--- src/rtl/step_counter_pkg.sv ---
// Shared definitions for the step down-counter: step codes, FSM states, step decode helpers.
// Latency: n/a (types, constants and pure functions only).
// Backpressure: n/a.
package step_counter_pkg;

   // Step control codes on the c input
   localparam logic [1:0] STEP_DEC3     = 2'b00;
   localparam logic [1:0] STEP_DEC1     = 2'b01;
   localparam logic [1:0] STEP_HOLD_ALT = 2'b10;
   localparam logic [1:0] STEP_HOLD     = 2'b11;

   // Counter FSM; IDLE is only reachable through reset
   typedef enum logic [1:0] {
      IDLE = 2'b00,
      RUN  = 2'b01,
      DONE = 2'b10
   } state_t;

   // True when the step code actually decrements (both hold codes return 0)
   function automatic logic step_active(input logic [1:0] code);
      return (code == STEP_DEC3) || (code == STEP_DEC1);
   endfunction

   // Decrement magnitude for a step code; hold codes map to 0
   function automatic logic [1:0] step_mag(input logic [1:0] code);
      logic [1:0] mag;
      mag = 2'd0;
      case (code)
         STEP_DEC3: mag = 2'd3;
         STEP_DEC1: mag = 2'd1;
         default:   mag = 2'd0;
      endcase
      return mag;
   endfunction

endpackage

--- src/rtl/step_sub.sv ---
// Clamped subtractor: diff = max(a - step, 0), plus hit (a <= step) and under (a < step).
// Latency: purely combinational, zero cycles.
// Backpressure: none; outputs follow inputs.
module step_sub #(
   parameter int WIDTH = 4
) (
   input  logic [WIDTH-1:0] a,
   input  logic [WIDTH-1:0] step,
   output logic [WIDTH-1:0] diff,
   output logic             hit,
   output logic             under
);

   // One extra bit so an underflow shows up as the MSB instead of wrapping
   logic [WIDTH:0] ext_diff;

   // Extended subtraction; MSB set means step exceeded a
   always_comb begin
      ext_diff = {1'b0, a} - {1'b0, step};
      under    = ext_diff[WIDTH];
      hit      = ext_diff[WIDTH] || (ext_diff[WIDTH-1:0] == '0);
      diff     = ext_diff[WIDTH] ? '0 : ext_diff[WIDTH-1:0];
   end

endmodule

--- src/rtl/step_downcounter.sv ---
// Loadable down-counter stepping by 3, 1 or holding; pulses done/borrow when it reaches or crosses zero.
// Latency: count, done and borrow are registered, one cycle after the controlling inputs.
// Backpressure: none; load wins over count_en, count_en is ignored outside RUN.
// Optional feature: define STEP_DOWNCOUNTER_AUTO_RELOAD_EN to reload from the last loaded value
// on a terminal event instead of stopping in DONE. WIDTH must be at least 2 so a step of 3 fits.
module step_downcounter
   import step_counter_pkg::*;
#(
   parameter int WIDTH = 4
) (
   input  logic             clk,
   input  logic             reset,
   input  logic             load,
   input  logic             count_en,
   input  logic [1:0]       c,
   input  logic [WIDTH-1:0] data_in,
   output logic [WIDTH-1:0] count,
   output logic             zero,
   output logic             busy,
   output logic             done,
   output logic             borrow
);

   state_t           state;
   logic [WIDTH-1:0] step;
   logic [WIDTH-1:0] next_diff;
   logic             step_hit;
   logic             step_under;
   logic             do_step;

`ifdef STEP_DOWNCOUNTER_AUTO_RELOAD_EN
   // Last value loaded; restored on every terminal event
   logic [WIDTH-1:0] reload_reg;
`endif

   // Decode the step code into a WIDTH-wide decrement and a "this cycle counts" flag
   always_comb begin
      step    = WIDTH'(step_mag(c));
      do_step = (state == RUN) && count_en && step_active(c);
   end

   step_sub #(
      .WIDTH (WIDTH)
   ) u_step_sub (
      .a     (count),
      .step  (step),
      .diff  (next_diff),
      .hit   (step_hit),
      .under (step_under)
   );

   // Status outputs derived straight from registered state
   always_comb begin
      zero = (count == '0);
      busy = (state == RUN);
   end

   // Counter FSM: load has priority, otherwise step while in RUN; done/borrow default low each cycle
   always_ff @(posedge clk or negedge reset) begin
      if (!reset) begin
         state      <= IDLE;
         count      <= '0;
         done       <= 1'b0;
         borrow     <= 1'b0;
`ifdef STEP_DOWNCOUNTER_AUTO_RELOAD_EN
         reload_reg <= '0;
`endif
      end else begin
         done   <= 1'b0;
         borrow <= 1'b0;
         if (load) begin
            // A zero load has nothing to count, so go straight to DONE without a pulse
            count <= data_in;
            state <= (data_in != '0) ? RUN : DONE;
`ifdef STEP_DOWNCOUNTER_AUTO_RELOAD_EN
            reload_reg <= data_in;
`endif
         end else if (do_step) begin
            if (step_hit) begin
               done   <= 1'b1;
               borrow <= step_under;
`ifdef STEP_DOWNCOUNTER_AUTO_RELOAD_EN
               // Restart from the loaded value; a zero reload value cannot run, so stop
               count <= reload_reg;
               state <= (reload_reg != '0) ? RUN : DONE;
`else
               count <= '0;
               state <= DONE;
`endif
            end else begin
               count <= next_diff;
            end
         end
      end
   end

   // Terminal-event invariants: borrow only accompanies done, RUN never holds a zero count,
   // and a load never produces a pulse
   a_borrow_with_done : assert property (@(posedge clk) disable iff (!reset)
      borrow |-> done);
   a_run_nonzero : assert property (@(posedge clk) disable iff (!reset)
      (state == RUN) |-> (count != '0));
   a_load_no_pulse : assert property (@(posedge clk) disable iff (!reset)
      load |=> (!done && !borrow));

endmodule

--- config.mk ---
export PLATFORM = ihp-sg13g2
export DESIGN_NAME = step_downcounter
export DESIGN_NICKNAME = d
export VERILOG_FILES = /design/src/rtl/step_counter_pkg.sv /design/src/rtl/step_sub.sv /design/src/rtl/step_downcounter.sv
export SDC_FILE = /design/constraint.sdc
export NUM_CORES = 1
export LEC_CHECK = 0
export ABC_AREA = 1
export BUFFER_PORTS_ARGS = -buffer_cell sg13g2_buf_2
export CAP_MARGIN = 20
export CORE_MARGIN = 18
export CORE_UTILIZATION = 25
export DETAILED_ROUTE_END_ITERATION = 16
export PLACE_DENSITY_LB_ADDON = 0.3
export SLEW_MARGIN = 20
export SYNTH_ARGS = -nofsm -noshare
export SYNTH_HDL_FRONTEND = slang
export SYNTH_HIERARCHICAL = 1
export SYNTH_SLANG_ARGS = --single-unit
--- constraint.sdc ---
create_clock -name clk -period 1 [get_ports clk]
set_input_delay 0.05 -clock clk [delete_from_list [all_inputs] [get_ports clk]]
set_output_delay 0.05 -clock clk [all_outputs]
set_load 0.03 [all_outputs]
==> results.tsv, run 1 <==
metric	value	unit
antenna_left	0	
grt_first_pass_wirelength	4070	µm
routedWlPerCell	18.4	µm
port_buffers	17	
synth_seq_cells	8	
worstPathRequired	1.04	ns
tap_cells	0	
worstSetupPathType	reg -> reg	
clk_latency	0.16	ns
crit_path_top_delay_cell	dfrbpq_2	
die_area	10300	µm²
grt_start_max_net_pins	9	
synth_top_area_frac	0.367	
slew-limit-headroom	0.937	
wl_metal3	934	µm
row_count	17	
die_h	101	µm
p_leak	169	nW
fin_area	1490	µm²
ys_warn_count	4	
fin_ws	-0.178	ns
worstMarginPinSlew	0.158	ns
placed_area	1380	µm²
rsz0062_at_grt	true	
finalCriticalPeriod	1.18	ns
p_per_area	631	nW/µm²
nets	144	
grt_use_total	0.0347	
syn_to_final_growth	39.0	%
crit_chain	xnor2_1 > buf_1 > nor2b_2 > nor3_2 > buf_1 > nand2b_2 > nor2_1 > nor2b_2 > nand2_1 > nand3_1	
power	0.938	mW
hold_viol_final	0	
n_antenna_cell	0	
max-cap-violations	0	
cp.arrival	1.22	ns
vias	629	
synthTopCellsByArea	dfrbpq_1 (37%), nand3_1 (11%), nand2_1 (11%)	
cts_tree	done	
drc	0	
period_share	1.18	
drv_fanout	0	
crit_path_max_fanout	4	
critPathLaunchType	flop	
htreeDepth	1	
drive_gt1_frac	0.353	
violations	negative setup slack	
initial_core_util	0.257	
hp-class	in -> reg	
cts_buffers	3	
cts_hold_repair.buffers	0	
path_clk_slew	0.06	ns
vias_per_cell	4.73	
r2r_cells	10	
cts_buffer_depth	2	
maxSlewViolCount	0	
setup_viol	8	
status	complete, but fails checks	
hold_start	data_in[3]	
wl_metal4	56	µm
cp-startpoint	count[2]	
syn_inst	86	
grt_pass1_vias	670	
finish.cell_count_without_fillers	133	
drtIter0Drc	50	
fmax	849	MHz
dp.final_hpwl	1940	µm
synth.avg_cell_area	12.4	µm²
die_w	101	µm
final_common_cell	buf_2	
gp_congestion	0.473	
antenna_found_initial	0	
hold_depth	3	
metal2_length	1460	µm
core_area	4160	µm²
final_cell_mix	buf_2 (23), buf_1 (21), nand2_1 (16), nand3_1 (13)	
cts.sinks	8	
hold_slack	0.0978	ns
rrSetupSlack	-0.18	ns
routed_wl	2450	µm
first_pass_iters	4	
clock_skew	0.00680	ns
synth_cell_types	22	
yosysTopAreaCell	dfrbpq_1	
worst_setup_path_end_kind	flop	
place_ws	-0.146	ns
yosysSeqAreaShare	0.367	
timing.rr.start	count[2]	
io-pin-count	18	
critPathMaxStageDelay	0.20	ns
ctsRootBufferMaster	buf_2	
peakVddDrop	0.00296	V
place_inst	123	
syn-cell-area	1070	µm²
overflow	0	
n_fill_cell	303	
## power breakdown
group	total, mW	switching [mW]	internal [mW]
logic	0.309	0.167	0.143
registers	0.482	0.0132	0.469
clock network	0.146	0.0755	0.0706
## path summary, 6_finish.rpt
kind | end
max reg2reg | count[1]
min reg2reg | state[0]
min | count[3]
min in group asynchronous | count[2]
max in group asynchronous | done
max | count[1]
## cells in the mapped netlist
cell type / count
nand2_1: 16
nand3_1: 13
inv_1: 9
dfrbpq_1: 8
nor2_1: 8
nor2b_1: 6
nor2_2: 4
nand2_2: 3
inv_2: 2
inv_4: 2
nand2b_1: 2
nor3_1: 2
xnor2_1: 2
a21oi_1: 1
a21oi_2: 1
and2_1: 1
nand2b_2: 1
nor2b_2: 1
nor3_2: 1
nor4_1: 1
o21ai_1: 1
tielo: 1
## per-layer routing
metal   GRT usage  vias to the layer above  part of all wire
Metal5          0                        -                 0
Metal4    0.00188                        0             0.023
Metal3     0.0482                        8              0.38
Metal2     0.0958                      259              0.60
Metal1          -                      362                 -
## kinds of logic (layout without fill, tap and decap cells)
| family | Yosys count | in the layout | synth area share |
|---|---|---|---|
| XOR/XNOR | 2 | 2 | 0.0272 |
| AO/OA/AOI/OAI | 3 | 3 | 0.0306 |
| other | 1 | 4 | 0.00679 |
| AND/OR/NAND/NOR | 59 | 59 | 0.489 |
| flip-flops | 8 | 8 | 0.367 |
| buffers and inverters | 13 | 57 | 0.0798 |
## repair_timing
item                       4_1_cts  5_1_grt
setup endpoints to repair        8        8
pin swaps                        5        3
setup buffers                    3        3
resized for setup                4        3
cloned                           0        0
## final cells by class
type                    instances  area (µm²)  area share
inverters                      13        87.1      0.0586
repair buffers                 40         327       0.220
tie cells                       4        29.0      0.0195
clock buffers                   4        34.5      0.0232
flip-flops and latches          8         397       0.267
multi-input cells              64         611       0.411
## registers in the layout (all words and copies together) (netlist names)
| signal | flops |
|---|---|
| borrow | 1 |
| done | 1 |
| count | 4 |
| state | 2 |
## through the flow
step / setup TNS [ns] / util
floorplan: -0.191 / -
global placement: -0.661 / 0.331
detailed placement: -0.944 / 0.331
CTS: -0.585 / 0.349
global route: -1.93 / 0.357
finish: -1.13 / 0.357
## critical path, delay by kind of cell, from the launching register on
| kind | cells | cell delay, ns |
|---|---|---|
| simple gates | 7 | 0.56 |
| buf+inv | 2 | 0.17 |
| xor+xnor | 1 | 0.13 |
| flops | 1 | 0.20 |
No activity file was read; power rests on OpenSTA's default activity.
==> run 2: changes to the inputs <==
- PLACE_DENSITY_LB_ADDON: 0.3 -> 0.05
==> results.tsv, run 2 (same netlist as run 1, synthesis figures left out) <==
metric	value	unit	change
drc	0		unchanged
crit_path_max_fanout	4		unchanged
vias_per_cell	4.78		+1.1%
routedWlPerCell	17.1	µm	-6.9%
rrSetupSlack	-0.08	ns	+0.09 ns
antenna_found_initial	0		unchanged
syn_to_final_growth	35.1	%	
timing.rr.start	count[2]		
critPathMaxStageDelay	0.20	ns	about the same
max-cap-violations	0		unchanged
grt_use_total	0.0327		-0.00200
finalCriticalPeriod	1.08	ns	-0.0945 ns
rsz0062_at_grt	true		
r2r_end	count[2]		
crit_path_top_delay_cell	dfrbpq_2		
critPathLaunchType	flop		
cts_hold_repair.buffers	0		unchanged
antenna_left	0		unchanged
gp_congestion	0.509		+7.7%
die_w	101	µm	unchanged
drive_gt1_frac	0.333		-0.0201
drv_fanout	0		unchanged
finish.cell_count_without_fillers	129		-3.0%
initial_core_util	0.257		unchanged
dp.final_hpwl	1890	µm	-2.5%
grt_start_max_net_pins	9		unchanged
min_to	done		
top_regs	count x4, state x2		
largest-register	count		
routed_wl	2210	µm	-9.7%
final_cell_mix	buf_2 (20), buf_1 (20), nand2_1 (16), nand3_1 (13)		
path_clk_slew	0.05	ns	about the same
power_switching	0.239	mW	-6.7%
violations	negative setup slack		
power	0.912	mW	-2.8%
maxSlewViolCount	0		unchanged
hold_slack	0.0827	ns	-0.0152 ns
hold_start	load		
cp_num_buf_inv	1		-1
hold_depth	2		-1
io-pin-count	18		unchanged
switching_share	0.262		-0.0109
tap_cells	0		unchanged
grt_pass1_vias	665		-0.75%
ctsRootBufferMaster	buf_2		
grt_first_pass_wirelength	3730	µm	-8.3%
fin_ws	-0.0835	ns	+0.0945 ns
clk_latency	0.15	ns	about the same
worstMarginPinSlew	0.151	ns	-0.00681 ns
cp.arrival	1.12	ns	-0.10 ns
status	complete, but fails checks		
setup_viol	7		-1
peakVddDrop	0.00392	V	+32%
nets	140		-2.8%
p_seq_frac	0.529		+0.015
hold_viol_final	0		unchanged
worstPathRequired	1.04	ns	about the same
critPathTopFamily	simple AND/OR/NAND/NOR gates		
crit_chain	xnor2_1 > nor2b_2 > nor3_2 > buf_1 > nand2b_2 > nor2_1 > nor2b_1 > nand2_1 > nand3_1		
period_share	1.08		-0.0945
place_inst	122		-0.81%
worstSetupPathType	reg -> reg		
overflow	0		unchanged
finish.utilization	0.347		-0.0100
r2r_cells	9		-1
port_buffers	17		unchanged
hp-class	in -> reg		
intPower	0.673	mW	-1.3%
pwr-share-comb	0.319		-0.011
htreeDepth	1		unchanged
largest_register_ff_count	4		unchanged
clock_skew	0.00572	ns	-0.00108 ns
slew-limit-headroom	0.940		+0.00272
n_antenna_cell	0		unchanged
first_pass_iters	3		-1
cts_tree	done		
fmax	923	MHz	+8.7%
vias	617		-1.9%
cts.sinks	8		unchanged
worst_setup_path_end_kind	flop		
cts_buffer_depth	2		unchanged
die_h	101	µm	unchanged
core_area	4160	µm²	unchanged
row_count	17		unchanged
p_leak	171	nW	+1.4%
drtIter0Drc	34		-32%
p_clk_frac	0.152		-0.004
p_per_area	631	nW/µm²	about the same
cts_buffers	3		unchanged
die_area	10300	µm²	unchanged
run 2: changes by cell type in the layout (fill, tap and decap cells not counted):
| cell | delta |
|---|---|
| buf_2 | -3 |
| nor3_1 | +1 |
| buf_1 | -1 |
| nor3_2 | -1 |
run 2: area by class of cell:
type	count	area (µm²)
fill	301	2720
inverter	13	87.1
clock buffer	4	34.5
tie	4	29.0
sequential	8	397
timing repair buffer	36	292
multi-input combinational	64	604
run 2: worst max path at each step:
| stage | slack (ns) | start | endpoint | cells past startpoint |
|---|---|---|---|---|
| 6_report | -0.08 | count[2] | count[2] | 9 |
| 5_1_grt | -0.20 | count[1] | count[0] | 10 |
| 4_1_cts | -0.11 | count[2] | count[2] | 9 |
| 3_5_place_dp | -0.16 | c[1] | borrow | 11 |
| 3_3_place_gp | -0.17 | c[1] | count[2] | 12 |
| 2_1_floorplan | -0.04 | count[1] | borrow | 10 |
run 2: stage by stage:
stage / setup slack [ns] / setup TNS [ns] / instance area [µm²]
after CTS: -0.109 / -0.589 / 1430
after global placement: -0.167 / -1.09 / 1370
after detailed placement: -0.159 / -1.06 / 1370
final: -0.0835 / -0.445 / 1440
after floorplan: -0.0441 / -0.191 / 1100
after global routing: -0.203 / -1.36 / 1440
run 2: power by group through the flow:
stage | clock, mW | combinational, mW | sequential [mW]
finish | 0.138 | 0.291 | 0.483
detailed placement | 0 | 0.278 | 0.488
global placement | 0 | 0.280 | 0.488
CTS | 0.142 | 0.289 | 0.482
floorplan | 0 | 0.149 | 0.513
global route | 0.155 | 0.330 | 0.484
run 2: metal layers:
| metal | vias up | global-route usage | wire length, µm |
|---|---|---|---|
| Metal1 | 356 | - | - |
| Metal4 | 0 | 0 | 0 |
| Metal2 | 261 | 0.0719 | 1100 |
| Metal3 | 0 | 0.0602 | 1110 |
| Metal5 | - | 0 | 0 |
run 2: what timing repair did:
| item | 4_1_cts | 5_1_grt |
|---|---|---|
| setup endpoints to repair | 8 | 8 |
| endpoints found under the hold margin | 0 | 0 |
| setup buffers | 3 | 0 |
| pin swaps | 3 | 0 |
| resized for setup | 2 | 3 |
==> run 3: changes to the inputs <==
- BUFFER_PORTS_ARGS: -buffer_cell sg13g2_buf_2 -> -buffer_cell sg13g2_buf_4
==> results.tsv, run 3 (same netlist as run 1, synthesis figures left out) <==
metric	value	unit	change
routedWlPerCell	17.3	µm	+1.0%
final_common_cell	buf_1		
grt_use_total	0.0327		unchanged
timing.rr.start	count[0]		
largest_register_ff_count	4		unchanged
critPathLaunchType	flop		
hold_viol_final	0		unchanged
rrSetupSlack	-0.10	ns	-0.02 ns
tns	-0.632	ns	-0.187 ns
critPathTopFamily	simple AND/OR/NAND/NOR gates		
p_per_area	607	nW/µm²	-3.9%
cts_buffer_depth	2		unchanged
vias	605		-1.9%
io-pin-count	18		unchanged
path_clk_slew	0.06	ns	about the same
crit_path_end	state[1]		
hold_slack	0.0652	ns	-0.0175 ns
tap_cells	0		unchanged
setup_viol	8		+1
finalCriticalPeriod	1.10	ns	+0.0171 ns
htreeDepth	1		unchanged
grt_pass1_vias	657		-1.2%
top_regs	count x4, state x2		
cp-startpoint	count[0]		
drtIter0Drc	21		-38%
drive_gt1_frac	0.333		unchanged
cts_hold_repair.buffers	0		unchanged
r2r_end	state[1]		
fin_area	1560	µm²	+8.0%
initial_core_util	0.257		unchanged
vias_per_cell	4.58		-4.2%
peakVddDrop	0.00442	V	+13%
die_w	101	µm	unchanged
period_share	1.10		+0.0171
antenna_found_initial	0		unchanged
clock_skew	0.0111	ns	+0.00539 ns
overflow	0		unchanged
die_h	101	µm	unchanged
syn_to_final_growth	46.0	%	
grt_first_pass_wirelength	3720	µm	-0.19%
max-cap-violations	0		unchanged
maxSlewViolCount	0		unchanged
slew-limit-headroom	0.941		about the same
clk_latency	0.16	ns	about the same
die_area	10300	µm²	unchanged
first_pass_iters	4		+1
ctsRootBufferMaster	buf_2		
crit_chain	inv_4 > nand2_2 > a21oi_2 > nor2b_2 > nor3_2 > nor3_2 > nor2b_2 > nand3_1 > buf_1 > nand3_1 > nand2_1		
core_area	4160	µm²	unchanged
cts_buffers	3		unchanged
r2r_cells	11		+2
violations	negative setup slack		
crit_path_top_delay_cell	dfrbpq_2		
dp.final_hpwl	1900	µm	+0.54%
worstMarginPinSlew	0.149	ns	-0.00166 ns
worst_setup_path_end_kind	flop		
fin_ws	-0.101	ns	-0.0171 ns
grt_start_max_net_pins	9		unchanged
drc	0		unchanged
nets	143		+2.1%
placed_area	1440	µm²	+5.3%
largest-register	count		
p_leak	166	nW	-3.0%
cp_num_buf_inv	2		+1
cp.arrival	1.15	ns	+0.03 ns
status	complete, but fails checks		
critPathMaxStageDelay	0.20	ns	about the same
drv_fanout	0		unchanged
antenna_left	0		unchanged
n_antenna_cell	0		unchanged
worstSetupPathType	reg -> reg		
final_cell_mix	buf_1 (22), buf_4 (17), nand2_1 (16), nand3_1 (13)		
port_buffers	17		unchanged
crit_path_max_fanout	3		-1
critical_path_depth	11		+2
hp-class	in -> reg		
gp_congestion	0.513		+0.77%
cts.sinks	8		unchanged
fmax	909	MHz	-1.6%
row_count	17		unchanged
cts_tree	done		
worstPathRequired	1.05	ns	about the same
routed_wl	2290	µm	+3.3%
rsz0062_at_grt	true		
[run 3: cell types whose count changed in the layout (fill, tap and decap cells not counted)]
cell | previous run | this run
buf_4 | 0 | 17
buf_2 | 20 | 4
buf_1 | 20 | 22
[run 3: what timing repair did]
action,in CTS,in global routing
setup buffers,6,3
setup endpoints to repair,8,8
resized for setup,2,3
endpoints found under the hold margin,0,0
pin swaps,6,1
[run 3: cell type report]
| type | count | area [µm²] |
|---|---|---|
| timing repair buffer | 39 | 408 |
| multi-input combinational | 64 | 604 |
| sequential | 8 | 397 |
| clock buffer | 4 | 34.5 |
| inverter | 13 | 87.1 |
| tie | 4 | 29.0 |
| fill | 295 | 2600 |
[run 3: worst reg2reg max path, stage by stage (launching register included)]
cell,delay [ns]
dfrbpq_2,0.20
inv_4,0.03
nand2_2,0.06
a21oi_2,0.11
nor2b_2,0.05
nor3_2,0.11
nor3_2,0.05
nor2b_2,0.07
nand3_1,0.14
buf_1,0.10
nand3_1,0.04
nand2_1,0.05
[run 3: routing by layer]
metal / track usage / up-vias / wire [µm]
Metal1: - / 363 / -
Metal2: 0.0784 / 240 / 1180
Metal3: 0.0554 / 2 / 1100
Metal4: 0 / 0 / 4
Metal5: 0 / - / 0
[run 3: worst min path at each step]
| stage | from | to | slack, ns | cells after the start |
|---|---|---|---|---|
| floorplan | load | done | 0.11 | 1 |
| global placement | load | done | 0.22 | 2 |
| detailed placement | load | done | 0.22 | 2 |
| CTS | load | done | 0.06 | 2 |
| global route | load | done | 0.06 | 2 |
| finish | load | done | 0.07 | 2 |
[run 3: power by group]
part	internal [mW]	switching, mW
combinational	0.158	0.162
clock	0.0705	0.0718
sequential	0.469	0.0142
[run 3: per-stage QoR]
step,power [mW],util,setup slack [ns],instances
final,0.947,0.375,-0.101,132
after global routing,0.999,0.375,-0.205,132
after CTS,0.945,0.367,-0.135,129
after detailed placement,0.786,0.346,-0.171,119
after global placement,0.786,0.346,-0.170,119
after floorplan,0.662,-,-0.0441,89
